`src/rtl/jtag_ctrl_pkg.sv`:
```
// Shared types and constants for the JTAG scan sequencer.
// The request struct is sized for JTAG_MAX_LEN; the top's MAX_LEN should match it.
package jtag_ctrl_pkg;

  localparam int unsigned TLR_CYCLES   = 5;
  localparam int unsigned JTAG_MAX_LEN = 32;
  localparam int unsigned JTAG_LEN_W   = $clog2(JTAG_MAX_LEN + 1);

  typedef enum logic [3:0] {
    StResetSeq,
    StRti,
    StIdle,
    StSelDr,
    StSelIr,
    StCapture,
    StShift,
    StExit1,
    StUpdate,
    StWait,
    StResp
  } jtag_ctrl_state_e;

  typedef struct packed {
    logic                    is_ir;
    logic [JTAG_LEN_W-1:0]   len;
    logic [JTAG_MAX_LEN-1:0] data;
    logic                    rnw;
  } jtag_scan_req_t;

endpackage

```
`src/rtl/jtag_shift_reg.sv`:
```
// Scan data path: tdi shift-out register with bit counter, and a one-hot-mask
// capture register that assembles tdo bits LSB first.
module jtag_shift_reg
  import jtag_ctrl_pkg::*;
#(
  parameter int unsigned MAX_LEN = JTAG_MAX_LEN,
  parameter int unsigned LEN_W   = $clog2(MAX_LEN + 1)
) (
  input  logic               clk_i,
  input  logic               rst_i,
  input  logic               clear_i,
  input  logic               load_i,
  input  logic [MAX_LEN-1:0] data_i,
  input  logic [LEN_W-1:0]   len_i,
  input  logic               pop_i,
  output logic               bit_o,
  output logic [LEN_W-1:0]   bit_cnt_o,
  output logic               last_o,
  output logic               done_o,
  input  logic               capture_i,
  input  logic               tdo_i,
  output logic [MAX_LEN-1:0] cap_o
);

  logic [MAX_LEN-1:0] sr_q;
  logic [MAX_LEN-1:0] mask_q;
  logic [MAX_LEN-1:0] cap_q;
  logic [LEN_W-1:0]   len_q;
  logic [LEN_W-1:0]   cnt_q;

  always_ff @(posedge clk_i) begin
    if (rst_i) begin
      sr_q   <= '0;
      len_q  <= '0;
      cnt_q  <= '0;
      mask_q <= '0;
      cap_q  <= '0;
    end else begin
      if (load_i) begin
        sr_q  <= data_i;
        len_q <= len_i;
        cnt_q <= '0;
      end else if (pop_i) begin
        sr_q  <= sr_q >> 1;
        cnt_q <= cnt_q + LEN_W'(1);
      end
      if (clear_i) begin
        cap_q  <= '0;
        mask_q <= {{(MAX_LEN - 1){1'b0}}, 1'b1};
      end else if (capture_i) begin
        if (tdo_i) cap_q <= cap_q | mask_q;
        mask_q <= mask_q << 1;
      end
    end
  end

  // cnt_q counts bits already popped, so "last" means the next pop is the final bit.
  assign bit_o     = sr_q[0];
  assign bit_cnt_o = cnt_q;
  assign last_o    = (cnt_q == len_q - LEN_W'(1));
  assign done_o    = (cnt_q == len_q);
  assign cap_o     = cap_q;

endmodule

```
`src/rtl/jtag_scan_ctrl.sv`:
```
// Host-side JTAG scan sequencer: walks the TAP through IR/DR scans and returns tdo.
// Define JTAG_RTI_WAIT_EN to insert RTI_CYCLES Run-Test/Idle cycles after Update.
module jtag_scan_ctrl
  import jtag_ctrl_pkg::*;
#(
  parameter int unsigned MAX_LEN    = JTAG_MAX_LEN,
  parameter int unsigned LEN_W      = $clog2(MAX_LEN + 1),
  parameter int unsigned RTI_CYCLES = 4
) (
  input  logic               tck,
  input  logic               trst,
  input  logic               req_valid,
  output logic               req_ready,
  input  logic               req_is_ir,
  input  logic [LEN_W-1:0]   req_len,
  input  logic [MAX_LEN-1:0] req_data,
  input  logic               req_rnw,
  output logic               rsp_valid,
  input  logic               rsp_ready,
  output logic [MAX_LEN-1:0] rsp_data,
  output logic               rsp_err,
  output logic               tms,
  output logic               tdi,
  input  logic               tdo,
  output logic               read_not_write,
  output logic               busy
);

`ifdef JTAG_RTI_WAIT_EN
  localparam bit WaitEn = 1'b1;
`else
  localparam bit WaitEn = 1'b0;
`endif
  localparam int unsigned CntW = 16;

  jtag_ctrl_state_e state_q, state_d;
  logic [CntW-1:0]  cnt_q, cnt_d;
  jtag_scan_req_t   req_q, req_d;
  logic             tms_q, tms_d, tdi_q, tdi_d;
  logic             req_ready_q, rsp_valid_q, rsp_err_q, rsp_err_d;
  logic             rnw_q, rnw_d, busy_q;
  logic             accept, illegal;
  logic             sr_bit, sr_last, sr_done, sr_capture;
  logic [LEN_W-1:0] sr_cnt;

  assign illegal = (req_len == '0) || (req_len > LEN_W'(MAX_LEN));
  assign req_d   = '{is_ir: req_is_ir, len: req_len, data: req_data, rnw: req_rnw};

  always_comb begin
    state_d = state_q;
    cnt_d   = cnt_q;
    accept  = 1'b0;
    unique case (state_q)
      StResetSeq: begin
        if (cnt_q == CntW'(TLR_CYCLES - 1)) begin
          state_d = StRti;
          cnt_d   = '0;
        end else begin
          cnt_d = cnt_q + CntW'(1);
        end
      end
      StRti:     state_d = StIdle;
      StIdle: begin
        if (req_valid) begin
          accept  = 1'b1;
          state_d = illegal ? StResp : StSelDr;
        end
      end
      StSelDr:   state_d = req_q.is_ir ? StSelIr : StCapture;
      StSelIr:   state_d = StCapture;
      StCapture: state_d = StShift;
      StShift:   if (sr_done) state_d = StExit1;
      StExit1:   state_d = StUpdate;
      StUpdate: begin
        if (WaitEn && RTI_CYCLES != 0) begin
          state_d = StWait;
          cnt_d   = '0;
        end else begin
          state_d = StResp;
        end
      end
      StWait: begin
        if (cnt_q == CntW'(RTI_CYCLES - 1)) state_d = StResp;
        else cnt_d = cnt_q + CntW'(1);
      end
      StResp:    if (rsp_ready) state_d = StIdle;
      default:   state_d = StResetSeq;
    endcase
  end

  // Outputs are decoded from the next state so the registered value lines up with it.
  always_comb begin
    tms_d = 1'b0;
    tdi_d = 1'b0;
    rnw_d = 1'b0;
    unique case (state_d)
      StResetSeq, StSelIr, StExit1: tms_d = 1'b1;
      StSelDr:   tms_d = 1'b1;
      StShift: begin
        tms_d = sr_last;
        tdi_d = sr_bit;
      end
      default:   tms_d = 1'b0;
    endcase
    if (state_d inside {StSelDr, StSelIr, StCapture, StShift, StExit1, StUpdate}) begin
      rnw_d = (state_q == StIdle) ? req_rnw : req_q.rnw;
    end
    rsp_err_d = (state_d == StResp) && ((state_q == StIdle) || rsp_err_q);
  end

  always_ff @(posedge tck) begin
    if (trst) begin
      state_q     <= StResetSeq;
      cnt_q       <= '0;
      req_q       <= '0;
      tms_q       <= 1'b1;
      tdi_q       <= 1'b0;
      req_ready_q <= 1'b0;
      rsp_valid_q <= 1'b0;
      rsp_err_q   <= 1'b0;
      rnw_q       <= 1'b0;
      busy_q      <= 1'b1;
    end else begin
      state_q     <= state_d;
      cnt_q       <= cnt_d;
      tms_q       <= tms_d;
      tdi_q       <= tdi_d;
      req_ready_q <= (state_d == StIdle);
      rsp_valid_q <= (state_d == StResp);
      rsp_err_q   <= rsp_err_d;
      rnw_q       <= rnw_d;
      busy_q      <= (state_d != StIdle);
      if (accept) req_q <= req_d;
    end
  end

  // tdo of bit k is sampled while bit k+1 is on tdi; the final bit lands in Exit1.
  assign sr_capture = ((state_q == StShift) && (sr_cnt != LEN_W'(1))) || (state_q == StExit1);

  jtag_shift_reg #(
    .MAX_LEN (MAX_LEN),
    .LEN_W   (LEN_W)
  ) u_shift_reg (
    .clk_i     (tck),
    .rst_i     (trst),
    .clear_i   (accept),
    .load_i    (state_q == StSelDr),
    .data_i    (req_q.data),
    .len_i     (req_q.len),
    .pop_i     (state_d == StShift),
    .bit_o     (sr_bit),
    .bit_cnt_o (sr_cnt),
    .last_o    (sr_last),
    .done_o    (sr_done),
    .capture_i (sr_capture),
    .tdo_i     (tdo),
    .cap_o     (rsp_data)
  );

  assign req_ready      = req_ready_q;
  assign rsp_valid      = rsp_valid_q;
  assign rsp_err        = rsp_err_q;
  assign tms            = tms_q;
  assign tdi            = tdi_q;
  assign read_not_write = rnw_q;
  assign busy           = busy_q;

endmodule

```
`config.mk`:
```
export PLATFORM = asap7
export DESIGN_NAME = jtag_scan_ctrl
export DESIGN_NICKNAME = d
export VERILOG_FILES = /design/src/rtl/jtag_ctrl_pkg.sv /design/src/rtl/jtag_shift_reg.sv /design/src/rtl/jtag_scan_ctrl.sv
export SDC_FILE = /design/constraint.sdc
export NUM_CORES = 1
export LEC_CHECK = 0
export BUFFER_PORTS_ARGS = -buffer_cell BUFx2_ASAP7_75t_R
export CORE_ASPECT_RATIO = 1.4
export CORE_MARGIN = 1
export CORE_UTILIZATION = 45
export CORNER = TC
export CTS_BUF_LIST = BUFx8_ASAP7_75t_R BUFx16f_ASAP7_75t_R
export DETAILED_ROUTE_END_ITERATION = 10
export MAX_ROUTING_LAYER = M5
export PLACE_DENSITY = 0.69
export SETUP_SLACK_MARGIN = 10.0
export SLEW_MARGIN = 20
export SYNTH_ARGS = -nofsm -noshare
export SYNTH_HDL_FRONTEND = slang
export SYNTH_SLANG_ARGS = --single-unit
```
`constraint.sdc`:
```
# times in ps, capacitances in fF
create_clock -name tck -period 750 [get_ports tck]
set_clock_uncertainty 5 [all_clocks]
set_input_delay 150 -clock tck [delete_from_list [all_inputs] [get_ports tck]]
set_output_delay 150 -clock tck [all_outputs]
set_load 0.5 [all_outputs]
```
==> key figures, run 1 <==
Setup path
  – Worst-path cell chain: NOR2x1 -> AND3x1 -> BUFx3 -> NOR2x1 -> NOR2x1 -> BUFx6f -> BUFx6f -> OR4x1 -> NAND3x1
  – Max incr delay on CP: 85 ps
  – CP Data Required Time: 808 ps
  – Type of origin of the critical path: register
  – Slowest stage cell, crit path: DFFHQNx1
  – Reg2reg start: state_q[0]
  – Family with the most delay on the worst path: simple AND/OR/NAND/NOR gates
  – R2R cell count: 9
  – Reg2Reg Setup Slack: 305 ps
  – CP arrival: 502 ps
  – Bufs and invs on worst path: 3
  – Reg-to-Reg End: u_shift_reg.sr_q[8]
  – Crit end category: register
  – Crit Path Max Fanout: 74
  – Crit Path Category: reg2reg
  – Most frequent cell on the critical path: NOR2x1

Synth
  – Xor/xnor share of the synthesized area: 1.992%
  – Adder-Cell Fraction of Synth Area: 0%
  – Compound-Gate Fraction of Synth Area: 14.02%
  – Syn Area/Cell: 0.1351 sq um
  – Leading area contributor after synthesis: DFFHQNx1
  – Syn Inst Count: 834
  – Seq/Total Area, Yosys: 45.28%
  – Simple-gate area share of the yosys netlist: 30.56%
  – Post-synthesis cell type count: 32
  – Synthesized net count: 879
  – Post-Syn Area: 112.7 sq um
  – Post-synth top area share: 45.28%
  – Largest family of logic cells by synthesized area: simple AND/OR/NAND/NOR gates
  – Synth area leaders: DFFHQNx1 (45%), OA211x2 (8.4%), NAND2x1 (6.5%)
  – Seq cells post-synth: 175
  – Yosys warning count: 1

Floorplanning
  – Die area: 318.6 sq um
  – Die Span Y: 20.73 microns
  – Rows: 69
  – Core box area: 248.5 sq um
  – DIE WIDTH: 15.38 microns
  – Num ports: 84
  – Initial core utilization: 45.36%

Clock network
  – Clock transition at path regs: 14 ps
  – Post-CTS setup repair buffer count: 0
  – Skew-Pair Late Insertion Delay: 80 ps
  – Clock Tree Buf Depth: 2
  – Post-cts sizing count: 0
  – H-tree levels: 4
  – Clk sinks: 175
  – CTS root buf: BUFx8
  – CTS tree: built
  – CTS Buf Count: 17
  – Hold buffers post-CTS: 0

Detailed routing
  – Vias per inst: 6.875
  – Drt drc: 0
  – Post-DRT Antenna Nets: 0
  – DRT iter0 DRCs: 280
  – DR pass1 iterations: 3
  – DR vias: 7,074
  – Routed WL: 1.818 mm
  – Wire per inst: 1.767 microns

Placed design
  – Port Buf Inserts: 83
  – Global placement routability congestion: 0.5758
  – Final HPWL from detailed placement: 1.182 mm
  – Area after DPL: 118.2 sq um
  – Placed Cells: 993
  – DP Worst Slack: 262.2 ps

Global routing
  – GRT overflow: 0
  – Vias in the first global route: 6,864
  – Largest net degree at the start of global routing: 101
  – Total GRT Usage: 9.324%
  – First-pass GRT wire length: 3.035 mm

Worst hold path
  – Hold path start: u_shift_reg.sr_q[0]
  – WHS Endpoint: tdi
  – Hold path depth: 2
  – Hold Crit Class: reg2reg

Timing
  – Final setup viols: 0
  – Fmax: 2249 MHz
  – Slack of the critical path: 305.4 ps
  – Unrepaired setup endpoints after global routing: false
  – Setup TNS Final: 0 ps
  – Final critical-path share of the clock period: 59.28%
  – Max Transition Viols Final: 0
  – Worst-margin pin slew: 253.8 ps
  – Tmin final: 444.6 ps
  – Fin. Hold Viols: 0
  – Relative slew slack: 20.69%

Final layout
  – Area Overhead vs Synth: 13.38%
  – ANT cells: 0
  – Final instance area: 127.8 sq um
  – Final non-filler cell total: 1,029
  – Final Util: 51.42%
  – Share of cells above drive strength 1: 32.55%
  – Nets@finish: 923

Job
  – Max Cap Viol: 0

Power and ir drop
  – P per Cell Area: 5190 nW/um^2
  – Maximum vdd drop: 2.034 mV
  – Leak: 123.4 nW

Status
  – Status: finished, final reports clean
cell usage after synthesis:
cell,count
DFFHQNx1,175
INVx1,88
NAND2x1,84
OA211x2,81
OR4x1,71
BUFx2,62
NOR2x1,42
OR3x1,40
OA21x2,34
NAND3x1,32
AND3x1,23
AND2x2,19
OR2x2,12
AND4x1,11
OAI21x1,10
AO21x1,9
XNOR2x2,9
OR5x1,6
XOR2x2,5
BUFx3,3
AND5x1,2
AO221x1,2
AO32x1,2
AOI21x1,2
BUFx6f,2
NOR3x1,2
AND2x4,1
AND5x2,1
AOI211x1,1
BUFx4f,1
INVx2,1
INVx4,1
layout by cell type, fill, tap and decap left out, types with 3 or more instances in the layout:
master,Yosys,routed
NAND3x1,32,32
OR2x2,12,12
AND4x1,11,11
OR5x1,6,6
BUFx16f,0,19
AO21x1,9,9
OA21x2,34,34
INVx8,0,3
OA211x2,81,81
XOR2x2,5,5
OR4x1,71,71
BUFx3,3,5
BUFx6f,2,3
CKINVDCx6p67,0,4
XNOR2x2,9,9
DFFHQNx1,175,175
AND2x2,19,19
BUFx2,62,83
AND3x1,23,23
OR3x1,40,40
INVx1,88,87
OAI21x1,10,10
NOR2x1,42,42
NAND2x1,84,84
area by class of cell:
class                   count  area, sq um
fillers                  1239        120.7
multi-input cells         501        52.49
flip-flops and latches    175        51.03
repair buffers             93        7.567
clock buffers              19        5.803
well taps                 138        4.024
inverters                  90        4.010
clock inverters            13        2.858
worst reg2reg max path: stages (launching register included):
cell	delay [ps]
DFFHQNx1	85
NOR2x1	28
AND3x1	24
BUFx3	58
NOR2x1	49
NOR2x1	51
BUFx6f	40
BUFx6f	29
OR4x1	45
NAND3x1	15
flip-flops by register name, summed over array words and instances (netlist names):
signal	cells
busy	1
cnt_q	16
read_not_write	1
req_q	40
req_ready	1
rsp_err	1
rsp_valid	1
state_q	4
tdi	1
tms	1
u_shift_reg.bit_cnt_o	6
u_shift_reg.cap_o	32
u_shift_reg.len_q	6
u_shift_reg.mask_q	32
u_shift_reg.sr_q	32
kinds of logic (layout without fill, tap and decap cells):
logic type	Yosys count	after routing
simple gates	346	346
flops	175	175
buf+inv	158	215
compound gates	141	141
xor+xnor	14	14
power by group:
| part | internal, W | switching, W | total, W |
|---|---|---|---|
| Clock | 0.000178 | 0.000135 | 0.000312 |
| Sequential | 0.000293 | 0.00000753 | 0.000300 |
| Combinational | 0.0000249 | 0.0000254 | 0.0000504 |
worst max-delay path by stage:
stage / cells after the start / from / to
floorplan: 7 / req_len[4] / req_ready
global placement: 7 / state_q[0] / u_shift_reg.bit_cnt_o[0]
detailed placement: 7 / state_q[0] / u_shift_reg.bit_cnt_o[0]
CTS: 7 / state_q[0] / u_shift_reg.bit_cnt_o[0]
global route: 9 / state_q[0] / u_shift_reg.sr_q[11]
finish: 9 / state_q[0] / u_shift_reg.sr_q[8]
metal layers:
layer  track usage (%)  wire [microns]  up-vias
M1                   -               -     2962
M2               15.06             723     3830
M3               15.15             941      234
M4               2.270             107       48
M5               2.305              47        0
M6                   -               0        0
M7                   -               0        -
metrics by stage:
step                power (W)  hold slack (ps)
floorplan           0.0003502            53.65
global placement    0.0003575            56.88
global route        0.0006786            56.21
CTS                 0.0006654            54.55
finish              0.0006631            53.65
detailed placement  0.0003578            57.66
Note: power is estimated with default switching activity, not from simulation.
==> inputs of run 2 (changes only) <==
==> constraint.sdc (replaced) <==
# times in ps, capacitances in fF
create_clock -name tck -period 465 [get_ports tck]
set_clock_uncertainty 5 [all_clocks]
set_input_delay 93 -clock tck [delete_from_list [all_inputs] [get_ports tck]]
set_output_delay 93 -clock tck [all_outputs]
set_load 0.5 [all_outputs]
==> run 2 against run 1 <==
Effect of this change: final cell count stayed put; die area stayed put; utilization shrank 0.11 points; first-iteration DRC count fell by 20%; flip-flop and latch count stayed put; clock-buffer cell count up 1; global-route usage is 0.16 points lower; setup slack lost 240 ps; register-to-register slack got worse by 240 ps; critical path depth is 2 lower; critical path type unchanged; critical endpoint is now u_shift_reg.sr_q[25]; highest routed layer unchanged.
==> key figures, run 2 (synthesis results as in run 1) <==
Status
  – Status: finished, final reports clean

Setup path
  – CP arrival: 452 ps (-50 ps)
  – CP Data Required Time: 521 ps (-286 ps)
  – Reg-to-Reg End: u_shift_reg.sr_q[25]
  – Reg2Reg Setup Slack: 69 ps (-236 ps)
  – R2R cell count: 7 (-2)
  – Crit Path Category: reg2reg
  – Reg2reg start: cnt_q[3]
  – Crit end category: register
  – Type of origin of the critical path: register
  – Crit Path Max Fanout: 31 (-58%)

Placed design
  – DP Worst Slack: 70.43 ps (-191.8 ps)
  – Global placement routability congestion: 0.5700 (-1.0%)
  – Final HPWL from detailed placement: 1.173 mm (-0.81%)
  – Port Buf Inserts: 83 (unchanged)

Worst hold path
  – Hold Crit Class: in2reg
  – WHS Endpoint: req_q[24]
  – Hold path depth: 2 (unchanged)
  – Hold path start: req_data[23]

Detailed routing
  – DR vias: 7,022 (-0.74%)
  – DR WL M3: 904 microns (-3.9%)
  – Wire per inst: 1.753 microns (-0.77%)
  – M2 Wirelength: 733 microns (+1.4%)
  – DRT iter0 DRCs: 223 (-20%)
  – Post-DRT Antenna Nets: 0 (unchanged)
  – Drt drc: 0 (unchanged)
  – Routed WL: 1.804 mm (-0.77%)
  – DR WL M4: 105 microns (-1.9%)
  – DR pass1 iterations: 4 (+1)
  – Vias per inst: 6.824 (-0.74%)

Clock network
  – Skew-Pair Late Insertion Delay: 80 ps (about the same)
  – Clock Tree Buf Depth: 2 (unchanged)
  – Clk sinks: 175 (unchanged)
  – H-tree levels: 4 (unchanged)
  – Clock transition at path regs: 17 ps (+2 ps)
  – Post-cts sizing count: 0 (unchanged)
  – Hold buffers post-CTS: 0 (unchanged)
  – CTS root buf: BUFx8
  – CTS Buf Count: 17 (unchanged)
  – Post-CTS setup repair buffer count: 0 (unchanged)
  – CTS tree: built

Global routing
  – Vias in the first global route: 6,679 (-2.7%)
  – Largest net degree at the start of global routing: 101 (unchanged)
  – GRT overflow: 0 (unchanged)
  – Total GRT Usage: 9.161% (-0.16 points)
  – First-pass GRT wire length: 2.985 mm (-1.6%)

Final layout
  – Nets@finish: 923 (unchanged)
  – Share of cells above drive strength 1: 32.44% (-0.11 points)
  – Most common cell after layout, fill and taps aside: DFFHQNx1
  – Fillcell total: 1,225 (-1.1%)
  – Largest register FFs: 40 (unchanged)
  – Largest Register: req_q
  – Most frequent cells in the layout: DFFHQNx1 (175), INVx1 (88), NAND2x1 (84)
  – ANT cells: 0 (unchanged)
  – Area Overhead vs Synth: 13.13%

Floorplanning
  – Num ports: 84 (unchanged)
  – Die area: 318.6 sq um (unchanged)
  – Core box area: 248.5 sq um (unchanged)
  – DIE WIDTH: 15.38 microns (unchanged)
  – Rows: 69 (unchanged)
  – Initial core utilization: 45.36% (unchanged)
  – Die Span Y: 20.73 microns (unchanged)

Power and ir drop
  – P per Cell Area: 8448 nW/um^2 (+63%)
  – Leak: 122.9 nW (-0.41%)
  – Maximum vdd drop: 3.110 mV (+53%)

Timing
  – Tmin final: 395.7 ps (-48.89 ps)
  – Max Transition Viols Final: 0 (unchanged)
  – Setup TNS Final: 0 ps (unchanged)
  – Worst-margin pin slew: 183.3 ps (-70.49 ps)
  – Relative slew slack: 42.72% (+22 points)
  – Unrepaired setup endpoints after global routing: false
  – Fmax: 2527 MHz (+12%)
  – Final setup viols: 0 (unchanged)
  – Final critical-path share of the clock period: 85.11% (+26 points)
  – Slack of the critical path: 69.26 ps (-236.1 ps)
  – Fin. Hold Viols: 0 (unchanged)

Job
  – Max Cap Viol: 0 (unchanged)
## run 2: worst max path at each step
stage,from,to,slack (ps),cells past startpoint
floorplan,state_q[2],cnt_q[15],84,9
global placement,cnt_q[3],u_shift_reg.sr_q[13],75,7
detailed placement,cnt_q[3],u_shift_reg.sr_q[19],70,7
CTS,cnt_q[3],u_shift_reg.sr_q[25],72,7
global route,cnt_q[3],u_shift_reg.sr_q[9],56,7
finish,cnt_q[3],u_shift_reg.sr_q[25],69,7
## run 2: layout make-up
| cell class | instances | area, sq um | share of cell area [%] |
|---|---|---|---|
| flip-flops and latches | 175 | 51.03 | 40.02 |
| clock buffers | 20 | 6.269 | 4.917 |
| well taps | 138 | 4.024 | 3.156 |
| inverters | 90 | 4.010 | 3.145 |
| clock inverters | 12 | 2.581 | 2.024 |
| repair buffers | 93 | 7.100 | 5.569 |
| multi-input cells | 501 | 52.49 | 41.17 |
## run 2: metrics by stage
step | util, % | instance area [sq um] | total power, W | instances | hold WS (ps)
floorplan | - | 112.7 | 0.0005648 | 834 | 53.65
global placement | 47.75 | 118.7 | 0.0005770 | 997 | 55.79
detailed placement | 47.75 | 118.7 | 0.0005773 | 997 | 55.39
CTS | 51.31 | 127.5 | 0.001083 | 1029 | 36.31
global route | 51.31 | 127.5 | 0.001101 | 1029 | 35.28
finish | 51.31 | 127.5 | 0.001077 | 1029 | 38.52
## run 2: report_power, final
| group | internal, W | total (W) | switching, W |
|---|---|---|---|
| logic | 0.0000385 | 0.0000785 | 0.0000399 |
| registers | 0.000472 | 0.000485 | 0.0000128 |
| clock network | 0.000304 | 0.000514 | 0.000210 |
| total | 0.000815 | 0.00108 | 0.000262 |
## run 2: routing by layer
layer / up-vias / GRT usage, % / part of all wire, %
M1: 2962 / - / -
M2: 3795 / 15.75 / 41
M3: 218 / 14.04 / 50
M4: 47 / 1.942 / 5.8
M5: 0 / 2.660 / 3.3
M6: 0 / - / 0
M7: - / - / 0
## run 2: worst max-delay path: stages (launching register included)
cell      delay [ps]
DFFHQNx1          71
AND5x1            48
AND5x2            47
OAI21x1           18
AO221x1           47
OR2x2             63
OR4x1             53
NAND3x1           18
